### config.mk
export PLATFORM = ihp-sg13g2
export DESIGN_NAME = dithered_pixel_tx
export DESIGN_NICKNAME = d
export VERILOG_FILES = /design/src/rtl/dithered_pixel_tx.sv
export SDC_FILE = /design/constraint.sdc
export NUM_CORES = 1
export LEC_CHECK = 0
export ABC_AREA = 1
export BUFFER_PORTS_ARGS = -buffer_cell sg13g2_buf_2
export CAP_MARGIN = 15
export CELL_PAD_IN_SITES_DETAIL_PLACEMENT = 0
export CELL_PAD_IN_SITES_GLOBAL_PLACEMENT = 2
export CORE_UTILIZATION = 42
export DETAILED_ROUTE_END_ITERATION = 16
export PLACE_DENSITY = 0.9
export SYNTH_ARGS = -nofsm -noshare
export SYNTH_HDL_FRONTEND = slang
export SYNTH_SLANG_ARGS = --single-unit
export TNS_END_PERCENT = 50
### constraint.sdc
create_clock -name clk -period 3.4 [get_ports clk]
set_input_delay 0.68 -clock clk [delete_from_list [all_inputs] [get_ports clk]]
set_output_delay 0.68 -clock clk [all_outputs]
set_load 0.02 [all_outputs]
### src/rtl/dithered_pixel_tx.sv
// Frame readback: fetches binary pixels from SRAM, packs eight per byte and serves them as an SPI mode-0 slave.
// Optional build macro DITHER_TX_CHECKSUM_EN appends an XOR checksum byte after the last pixel byte.
module dithered_pixel_tx #(
    parameter int IMAGEX           = 64,
    parameter int IMAGEY           = 64,
    parameter int IMAGE_SIZE       = IMAGEX * IMAGEY,
    parameter int IMAGE_ADDR_WIDTH = $clog2(IMAGE_SIZE),
    parameter int RGB_SIZE         = 8
) (
    input  logic                        clk,
    input  logic                        rst,
    input  logic                        start,
    output logic                        rd_en,
    output logic [IMAGE_ADDR_WIDTH-1:0] rd_addr,
    input  logic [RGB_SIZE-1:0]         rd_data,
    input  logic                        spi_sclk,
    input  logic                        spi_cs_n,
    output logic                        spi_miso,
    output logic                        tx_rdy,
    output logic                        busy,
    output logic                        tx_done
);

    localparam int NUM_BYTES = IMAGE_SIZE / 8;
`ifdef DITHER_TX_CHECKSUM_EN
    localparam int TOTAL_BYTES = NUM_BYTES + 1;
`else
    localparam int TOTAL_BYTES = NUM_BYTES;
`endif
    localparam int BW = $clog2(TOTAL_BYTES + 1);

    typedef enum logic [2:0] {IDLE, FETCH, LOAD, SHIFT, DONE} state_t;

    state_t                      state_q, state_d;
    logic [BW-1:0]               byte_idx, next_idx;
    logic [3:0]                  bit_cnt;
    logic [2:0]                  fetch_cnt;
    logic [7:0]                  hold_reg, shift_reg, byte_save, load_src;
    logic                        hold_valid, rd_en_d, cap_last, hold_ready;
    logic                        fetch_go, start_go, byte_done, more_pixels;
    logic [IMAGE_ADDR_WIDTH-1:0] fetch_base;
    logic [2:0]                  sclk_sr, cs_sr;
    logic                        sclk_rise, sclk_fall, cs_rise, cs_fall, cs_low;
    logic                        unused_bits;
`ifdef DITHER_TX_CHECKSUM_EN
    logic [7:0]                  csum;
`endif

    assign unused_bits = ^rd_data[RGB_SIZE-2:0];

    assign next_idx    = byte_idx + 1'b1;
    assign more_pixels = (next_idx < BW'(NUM_BYTES));
    assign cap_last    = rd_en_d & ~rd_en;
    assign hold_ready  = hold_valid | cap_last;
    assign byte_done   = (state_q == SHIFT) && (bit_cnt == 4'd8);

    // sr[1] is the synchronised level, sr[2] its previous value
    assign sclk_rise = sclk_sr[1] & ~sclk_sr[2];
    assign sclk_fall = ~sclk_sr[1] & sclk_sr[2];
    assign cs_fall   = ~cs_sr[1] & cs_sr[2];
    assign cs_rise   = cs_sr[1] & ~cs_sr[2];
    assign cs_low    = ~cs_sr[1];

    assign busy    = (state_q == FETCH) || (state_q == LOAD) || (state_q == SHIFT);
    assign tx_done = (state_q == DONE);

    always_comb begin
        load_src = hold_reg;
`ifdef DITHER_TX_CHECKSUM_EN
        if (byte_idx == BW'(NUM_BYTES)) load_src = csum;
`endif
    end

    always_ff @(posedge clk or posedge rst) begin
        if (rst) state_q <= IDLE;
        else     state_q <= state_d;
    end

    // NOTE: every output of this block gets a default first so no path leaves it unassigned (no latch).
    always_comb begin
        state_d    = state_q;
        fetch_go   = 1'b0;
        start_go   = 1'b0;
        fetch_base = '0;
        case (state_q)
            IDLE, DONE: if (start) begin
                state_d  = FETCH;
                start_go = 1'b1;
                fetch_go = 1'b1;
            end
            FETCH: if (hold_ready) state_d = LOAD;
            LOAD: begin
                state_d = SHIFT;
                if (more_pixels) begin
                    fetch_go   = 1'b1;
                    fetch_base = IMAGE_ADDR_WIDTH'({next_idx, 3'b000});
                end
            end
            SHIFT: if (byte_done) begin
                if (next_idx == BW'(TOTAL_BYTES)) state_d = DONE;
`ifdef DITHER_TX_CHECKSUM_EN
                else if (next_idx == BW'(NUM_BYTES)) state_d = LOAD;
`endif
                else if (hold_ready) state_d = LOAD;
                else                 state_d = FETCH;
            end
            default: state_d = IDLE;
        endcase
    end

    // NOTE: sequential state uses non-blocking assignments only; later statements in this block take priority.
    always_ff @(posedge clk or posedge rst) begin
        if (rst) begin
            sclk_sr    <= '0;
            cs_sr      <= '1;
            rd_en      <= 1'b0;
            rd_en_d    <= 1'b0;
            rd_addr    <= '0;
            fetch_cnt  <= '0;
            hold_reg   <= '0;
            hold_valid <= 1'b0;
            byte_idx   <= '0;
            bit_cnt    <= '0;
            shift_reg  <= '0;
            byte_save  <= '0;
            spi_miso   <= 1'b0;
            tx_rdy     <= 1'b0;
`ifdef DITHER_TX_CHECKSUM_EN
            csum       <= '0;
`endif
        end else begin
            sclk_sr <= {sclk_sr[1:0], spi_sclk};
            cs_sr   <= {cs_sr[1:0], spi_cs_n};
            rd_en_d <= rd_en;

            // Fetch sequencer: 8 reads, each pixel bit captured one clk after its read
            if (fetch_go) begin
                rd_en     <= 1'b1;
                rd_addr   <= fetch_base;
                fetch_cnt <= '0;
            end else if (rd_en) begin
                fetch_cnt <= fetch_cnt + 1'b1;
                if (fetch_cnt == 3'd7) rd_en   <= 1'b0;
                else                   rd_addr <= rd_addr + 1'b1;
            end
            if (rd_en_d)  hold_reg   <= {hold_reg[6:0], rd_data[RGB_SIZE-1]};
            if (cap_last) hold_valid <= 1'b1;

            if (byte_done) byte_idx <= next_idx;
            if (byte_done && state_d == DONE) tx_rdy <= 1'b0;
            if (start_go) begin
                byte_idx   <= '0;
                hold_valid <= 1'b0;
                bit_cnt    <= '0;
`ifdef DITHER_TX_CHECKSUM_EN
                csum       <= '0;
`endif
            end

            if (state_q == LOAD) begin
                shift_reg  <= load_src;
                byte_save  <= load_src;
                bit_cnt    <= '0;
                hold_valid <= 1'b0;
                tx_rdy     <= 1'b1;
                spi_miso   <= cs_low & load_src[7];
`ifdef DITHER_TX_CHECKSUM_EN
                if (byte_idx < BW'(NUM_BYTES)) csum <= csum ^ hold_reg;
`endif
            end else if (!tx_rdy) begin
                spi_miso <= 1'b0;
            end else if (cs_rise) begin
                // Aborted mid-byte: rewind so the whole byte is resent on the next CS
                spi_miso <= 1'b0;
                if (bit_cnt != 4'd0 && bit_cnt != 4'd8) begin
                    bit_cnt   <= '0;
                    shift_reg <= byte_save;
                end
            end else if (cs_fall) begin
                if (bit_cnt != 4'd8) begin
                    spi_miso <= shift_reg[7];
                    bit_cnt  <= '0;
                end
            end else if (cs_low) begin
                if (sclk_rise && bit_cnt < 4'd8) bit_cnt <= bit_cnt + 1'b1;
                if (sclk_fall && bit_cnt != 4'd0 && bit_cnt < 4'd8) begin
                    shift_reg <= {shift_reg[6:0], 1'b0};
                    spi_miso  <= shift_reg[6];
                end
            end else begin
                spi_miso <= 1'b0;
            end
        end
    end

endmodule
==> results.md, run 1 <==
* CTS clock-pin slew for the worst setup and hold paths at 0.03 ns
* Worst-skew pair later-pin latency at 0.33 ns
* Largest fanout on the critical path at 8
* Netlist area before placement at 0.00594 sq mm
* Hold Worst Slack at 0.198 ns
* Number of max-fanout violations in the final report at 1
* Internal portion of total power at 1.65 mW
* Final Total Pwr at 2.00 mW
* Seq/Total Area, Yosys at 55.2%
* Failing checks: fanout limit
* Total area of multi-input combinational cells at 0.00230 sq mm
* Regs by FF count: rd_addr: 12 flops, byte_idx: 10 flops
* Net switching component of the power at 0.347 mW
* Y dimension of the die at 154 um
* Detail Route Metal3 WL at 3.93 mm
* Number of hold-slack violations in the final timing report at 0
* Number of antenna violations at the first check in global routing at 0
* TritonCTS Buffers at 17
* Die Wd at 154 um
* Worst slew margin relative to its limit at 86.3%
* Clock tree from TritonCTS: done
* Critical path's largest stage delay at 0.25 ns
* Initial Util at 42.8%
* Proportion of layout cells with a drive suffix above 1 at 10.2%
* Area overhead of the layout relative to synthesis at 12.8%
* Final setup TNS at 0 ns
* DPL Wire Length at 6.98 mm
* Buffer type at the clock tree root: buf_4
* Cts-stage hold buffer count at 0
* Clk pwr share at 29.8%
* Routed Wire Length at 9.48 mm
* IO Pins at 30
* Run status: complete, but fails checks
* Overall die area at 0.0237 sq mm
* Number of standard cells after synthesis at 387
* Routed vias/inst at 5.67
* Routability-driven placement congestion ratio at 0.469
* Setup repair after global routing missed its margin: false
* Flip-flop and latch count after synthesis at 67
* Max reg flops at 12
* Cell taking the most area after synthesis: dfrbpq_1
* Number of filler instances in the final layout at 843
* Setup Fix Bufs, Post-CTS at 0
* Number of distinct library cell variants in the gate-level netlist after synthesis at 26
* Number of antenna cells inserted at 0
* Clock sink count at 67
* GR Util All Layers at 5.86%
* Metal2 routed wirelength after detailed routing at 5.47 mm
* Power Dens Cells at 298 mW/mm^2
* CP Data Arrival Time at 2.19 ns
* # DRC at 0
* Routed length per instance at 20.9 um
* Combinational share of power at 6.7%
* Crit-path cells: nand2_2 > nor2b_2 > nand3_1 > nor3_2 > nand3_1 > nand3_1 > nand3_1 > buf_1 > inv_2 > nand2_1 > nor2b_1
* Total grt overflow at 0
* Total nets after synthesis at 400
* Via count at 2568
* Maximum number of pins on one net before global-route repair at 17
* Global-route wire length before repair at 16.1 mm
* Number of DRC violations after detailed-routing iteration 0 at 95
* # rows at 31
* Type of the worst setup path: reg2reg
* Reg2reg setup slack at 1.43 ns
* Average footprint of a synthesized cell at 15.4 sq um
* # nets final at 455
* DRT antenna net count at 0
* Post-place setup slack at 1.44 ns
* Relative contribution of sequential cells to total power at 63.5%
* Number of search-and-repair iterations in the first detailed-routing pass at 4
* Sort of element at the end of the critical path: flop
* Tap cell count at 0
* Leakage component of the power at 480 nW
* Most flop-heavy register: rd_addr
* Number of max-cap violations at 0
* Amount of wire on Metal4 after detailed routing at 77 um
* Maximum level of the CTS H-tree at 4
* Leading register cell type out of synthesis: dfrbpq_1
* Library cell contributing the largest single delay on the critical path: dfrbpq_1
* Crit path time final at 1.97 ns
* Layout Skew at 0.00469 ns
* Total number of yosys warnings at 1
* Net switching share of the total power at 17.4%
* Tightest Pin Transition at 0.343 ns
* Worst VDD drop at 4.57 mV
* Class of the most critical hold timing path: reg2reg
* Worst Setup Start Kind: flop
* Worst path required time at 3.61 ns
* Most numerous cell on the critical path: nand3_1
* Port Buf Inserts at 22
* Worst setup margin at 1.43 ns
* Post-route fraction of the period consumed by the critical path at 58.0%
* Leading post-synthesis cells by cell area: dfrbpq_1, nand2_1, inv_1
* Core Region at 0.0139 sq mm
* Longest Clk Path Bufs at 2
* Vias in the first global route at 2704
* Sequential cell area at 0.00328 sq mm
* Final setup violation count at 0
* Top-area cell type share of the netlist area at 55.2%
* Slew Viols, Final at 0
* Fmax at 0.507 GHz
* Post-cts resize count at 0
==> final cells by class <==
cell class	count	share of cell area (%)
timing repair buffer	45	5.47
clock inverter	13	1.06
multi-input combinational	258	34.3
inverter	53	4.33
sequential	67	49.0
clock buffer	17	5.85
==> logic make-up after synthesis <==
family / synth area share (%)
AOI/OAI and AO/OA: 8.82
buffers and inverters: 6.05
DFF: 55.2
and+or+nand+nor: 25.0
xor gates and xnor gates: 3.66
muxes: 1.22
==> worst max-delay path: cells and delay by family, from the launching register on <==
kind | cells | cell delay, ns
AND/OR/NAND/NOR | 9 | 1.27
flip-flops | 1 | 0.25
buffers and inverters | 2 | 0.33
==> cell usage after synthesis, drive strengths merged (2+ instances only) <==
cell / count
inv: 53
xor2: 5
o21ai: 31
nand2b: 4
a221oi: 2
a21oi: 21
nor2b: 7
nand2: 85
dfrbpq: 67
buf: 9
and3: 3
mux2: 4
nor2: 38
nand3: 27
xnor2: 10
nor3: 16
==> power by group through the flow <==
| stage | logic (mW) | registers, mW | clock network, mW |
|---|---|---|---|
| floorplan | 0.106 | 1.26 | 0 |
| global placement | 0.130 | 1.27 | 0 |
| detailed placement | 0.133 | 1.28 | 0 |
| CTS | 0.135 | 1.27 | 0.611 |
| global route | 0.157 | 1.28 | 0.654 |
| finish | 0.134 | 1.27 | 0.596 |
==> through the flow <==
step	utilization (%)	cells	instance area (sq um)
floorplan	-	387	5940
global placement	44.9	423	6240
detailed placement	44.9	423	6240
CTS	48.2	453	6700
global route	48.2	453	6700
finish	48.2	453	6700
==> cells in the final DEF (no fill, tap or decap), drive strengths merged <==
master / netlist / routed
mux2: 4 / 4
and3: 3 / 3
dfrbpq: 67 / 67
a21o: 1 / 1
nand2b: 4 / 4
nand3: 27 / 27
nand4: 1 / 1
o21ai: 31 / 31
inv: 53 / 66
a221oi: 2 / 2
nand3b: 1 / 1
and2: 1 / 1
buf: 9 / 62
nand2: 85 / 85
nor2b: 7 / 7
a21oi: 21 / 21
nor2: 38 / 38
a22oi: 1 / 1
nor3: 16 / 16
xor2: 5 / 5
xnor2: 10 / 10
==> routing by layer <==
| metal | global-route usage [%] | vias up | share of wire, % |
|---|---|---|---|
| Metal4 | 0 | 0 | 0.81 |
| Metal2 | 15.1 | 1135 | 58 |
| Metal5 | 0 | - | 0 |
| Metal3 | 9.05 | 14 | 41 |
| Metal1 | - | 1419 | - |
==> final timing paths <==
kind | from | end | cells after the start
setup / recovery | byte_idx[0]$_DFFE_PP0P_ | rd_addr[11]$_DFFE_PP0P_ | 11
hold / removal | cs_sr[0]$_DFF_PP1_ | cs_sr[1]$_DFF_PP1_ | 0
min in group asynchronous | rst | rd_addr[9]$_DFFE_PP0P_ | 2
setup reg to reg | byte_idx[0]$_DFFE_PP0P_ | rd_addr[11]$_DFFE_PP0P_ | 11
hold reg to reg | cs_sr[0]$_DFF_PP1_ | cs_sr[1]$_DFF_PP1_ | 0
max in group asynchronous | rst | hold_reg[0]$_DFFE_PP0P_ | 5
No activity file was read; power rests on OpenSTA's default activity.
==> run 2, diff against run 1 <==
--- a/config.mk
+++ b/config.mk
@@ -5,14 +5,14 @@
 export SDC_FILE = /design/constraint.sdc
 export NUM_CORES = 1
 export LEC_CHECK = 0
-export ABC_AREA = 1
+export ABC_AREA = 0
 export BUFFER_PORTS_ARGS = -buffer_cell sg13g2_buf_2
 export CAP_MARGIN = 15
 export CELL_PAD_IN_SITES_DETAIL_PLACEMENT = 0
 export CELL_PAD_IN_SITES_GLOBAL_PLACEMENT = 2
-export CORE_UTILIZATION = 42
+export CORE_UTILIZATION = 41
 export DETAILED_ROUTE_END_ITERATION = 16
-export PLACE_DENSITY = 0.9
+export PLACE_DENSITY = 0.85
 export SYNTH_ARGS = -nofsm -noshare
 export SYNTH_HDL_FRONTEND = slang
 export SYNTH_SLANG_ARGS = --single-unit
==> constraint.sdc (replaced) <==
create_clock -name clk -period 2 [get_ports clk]
set_input_delay 0.4 -clock clk [delete_from_list [all_inputs] [get_ports clk]]
set_output_delay 0.4 -clock clk [all_outputs]
set_load 0.02 [all_outputs]
==> run 2 against run 1 <==
Effect of this change:
- the flow still finishes with violations (fanout limit)
- non-clock buffer count increased by 4
- first-iteration DRC count is 11% higher
- synthesized cell count shrank 13%
- sequential share of layout area down 0.21 points
- cell count down 11%
- final area rose by 0.43%
- critical path depth down 4
- synthesized area up 1.4%
- largest cell class unchanged
- largest power group unchanged
==> results.md, run 2 <==
* Netlist area before placement at 0.00603 sq mm (+1.4%)
* Leading register cell type out of synthesis: dfrbpq_1
* Tightest Pin Transition at 0.365 ns (+0.0226 ns)
* Largest fanout on the critical path at 8 (unchanged)
* Cell taking the most area after synthesis: dfrbpq_1
* Core Region at 0.0142 sq mm (+2.0%)
* Leakage component of the power at 498 nW (+3.7%)
* Worst-skew pair later-pin latency at 0.33 ns (about the same)
* Y dimension of the die at 156 um (+1.5%)
* DRT antenna net count at 0 (unchanged)
* Maximum number of pins on one net before global-route repair at 17 (unchanged)
* Number of antenna violations at the first check in global routing at 0 (unchanged)
* Fmax at 0.695 GHz (+37%)
* Origin of the worst min-delay path: spi_sclk
* Post-route fraction of the period consumed by the critical path at 72.0% (+14 points)
* Proportion of layout cells with a drive suffix above 1 at 10.7% (+0.57 points)
* CTS clock-pin slew for the worst setup and hold paths at 0.03 ns (about the same)
* Clock tree from TritonCTS: done
* Number of distinct library cell variants in the gate-level netlist after synthesis at 30 (+15%)
* Number of max-cap violations at 0 (unchanged)
* Setup crit start: byte_idx[0]$_DFFE_PP0P_
* Worst path required time at 2.21 ns (-1.40 ns)
* Max reg flops at 12 (unchanged)
* Buffer type at the clock tree root: buf_4
* Overall die area at 0.0244 sq mm (+3.0%)
* Regs by FF count: rd_addr: 12 flops, byte_idx: 10 flops
* Sort of element at the end of the critical path: flop
* Cts-stage hold buffer count at 0 (unchanged)
* Power Dens Cells at 694 mW/mm^2 (+130%)
* Reg2reg setup slack at 0.56 ns (-0.87 ns)
* Final setup violation count at 0 (unchanged)
* Most flop-heavy register: rd_addr
* DPL Wire Length at 6.63 mm (-5.0%)
* Total number of yosys warnings at 1 (unchanged)
* Longest Clk Path Bufs at 2 (unchanged)
* Tap cell count at 0 (unchanged)
* Most instantiated library cell after synthesis: dfrbpq_1
* Number of search-and-repair iterations in the first detailed-routing pass at 4 (unchanged)
* Worst VDD drop at 4.71 mV (+3.1%)
* Area overhead of the layout relative to synthesis at 11.7%
* IO Pins at 30 (unchanged)
* Port Buf Inserts at 22 (unchanged)
* Clock sink count at 67 (unchanged)
* Failing checks: fanout limit
* Initial Util at 42.5% (-0.25 points)
* TritonCTS Buffers at 17 (unchanged)
* Type of the worst setup path: reg2reg
* Worst slew margin relative to its limit at 85.4% (-0.90 points)
* Commonest cells after routing, fill and taps aside: dfrbpq_1, inv_1, nand2_1, o21ai_1, buf_1
* Leading post-synthesis cells by cell area: dfrbpq_1, mux2_1, o21ai_1
* Vias in the first global route at 2585 (-4.4%)
* Most common library cells after synthesis: dfrbpq_1, nand2_1, o21ai_1
* Number of max-fanout violations in the final report at 1 (unchanged)
* GR Util All Layers at 5.47% (-0.39 points)
* Class of the most critical hold timing path: in2reg
* Leading cell type in the layout, fill and taps excluded: dfrbpq_1
* # rows at 31 (unchanged)
* Flip-flop and latch count after synthesis at 67 (unchanged)
* Worst Setup Start Kind: flop
* Slew Viols, Final at 0 (unchanged)
* Number of standard cells after synthesis at 336 (-13%)
* Seq/Total Area, Yosys at 54.5% (-0.78 points)
* Die Wd at 156 um (+1.5%)
* Number of hold-slack violations in the final timing report at 0 (unchanged)
* Total nets after synthesis at 349 (-13%)
* Setup Fix Bufs, Post-CTS at 0 (unchanged)
* # DRC at 0 (unchanged)
* Setup repair after global routing missed its margin: false
* Maximum level of the CTS H-tree at 4 (unchanged)
* Final Total Pwr at 4.67 mW (+130%)
* Crit path time final at 1.44 ns (-0.532 ns)
* Layout Skew at 0.00486 ns (+0.000169 ns)
* Total grt overflow at 0 (unchanged)
* Via count at 2390 (-6.9%)
* Average footprint of a synthesized cell at 17.9 sq um (+17%)
* Number of DRC violations after detailed-routing iteration 0 at 105 (+11%)
* Top-area cell type share of the netlist area at 54.5% (-0.78 points)
* Routability-driven placement congestion ratio at 0.477 (+1.7%)
* Routed vias/inst at 5.96 (+5.1%)
* # nets final at 403 (-11%)
* Final setup TNS at 0 ns (unchanged)
* Run status: complete, but fails checks
* Reg-to-Reg Start: byte_idx[0]$_DFFE_PP0P_
* Routed Wire Length at 9.03 mm (-4.7%)
* Post-cts resize count at 0 (unchanged)
* CP Data Arrival Time at 1.65 ns (-0.54 ns)
* Global-route wire length before repair at 15.1 mm (-6.0%)
* Number of antenna cells inserted at 0 (unchanged)
* Routed length per instance at 22.5 um (+7.6%)
-- run 2: cell types whose count changed after synthesis, sizes merged, moves of 10 or more --
cell | before | now
nor2 | 38 | 27
nand3 | 27 | 17
mux2 | 4 | 24
inv | 53 | 23
nand2 | 85 | 32
-- run 2: worst paths after layout --
check,end,cells past startpoint
hold reg to reg,cs_sr[1]$_DFF_PP1_,0
hold / removal,sclk_sr[0]$_DFF_PP0_,1
setup / recovery,rd_en$_DFF_PP0_,7
max in group asynchronous,rd_addr[0]$_DFFE_PP0P_,4
setup reg to reg,rd_en$_DFF_PP0_,7
min in group asynchronous,state_q[2]$_DFF_PP0_,2
-- run 2: per-layer routing --
layer	track usage [%]	routed length (um)
Metal4	0	91
Metal5	0	0
Metal3	9.33	4330
Metal2	12.9	4610
-- run 2: where the power goes --
part	internal [mW]	switching (mW)	total (mW)
logic	0.477	0.465	0.942
registers	2.47	0.260	2.73
clock network	0.621	0.379	1.00
-- run 2: cell families (layout without fill, tap and decap cells) --
family / count (synthesis) / after routing / synth area share [%]
flops: 67 / 67 / 54.5
buf+inv: 37 / 102 / 4.64
xor+xnor: 26 / 26 / 6.26
compound gates: 54 / 54 / 8.85
mux: 24 / 24 / 7.22
simple gates: 128 / 128 / 18.6
-- run 2: layout make-up --
| class | instances | area [sq um] |
|---|---|---|
| Timing Repair Buffer | 49 | 396 |
| Clock inverter | 13 | 70.8 |
| Clock buffer | 17 | 392 |
| Fill cell | 842 | 7440 |
| Multi-Input combinational cell | 232 | 2470 |
| Inverter | 23 | 125 |
| Sequential cell | 67 | 3280 |
-- run 2: metrics by stage --
step	hold slack [ns]	util, %	instance area (sq um)	worst slack (ns)	cells
after global placement	0.184	44.2	6270	0.560	371
final	0.160	47.5	6730	0.561	401
after global routing	0.120	47.5	6730	0.351	401
after CTS	0.140	47.5	6730	0.541	401
after detailed placement	0.184	44.2	6270	0.560	371
after floorplan	0.184	-	6030	0.221	336
-- run 2: critical path, cell delays in order, from the launching register on --
cell,delay [ns]
dfrbpq_1,0.26
nand4_1,0.13
buf_1,0.14
nor3_2,0.13
xnor2_1,0.20
a21o_1,0.19
buf_1,0.17
nand2b_1,0.10
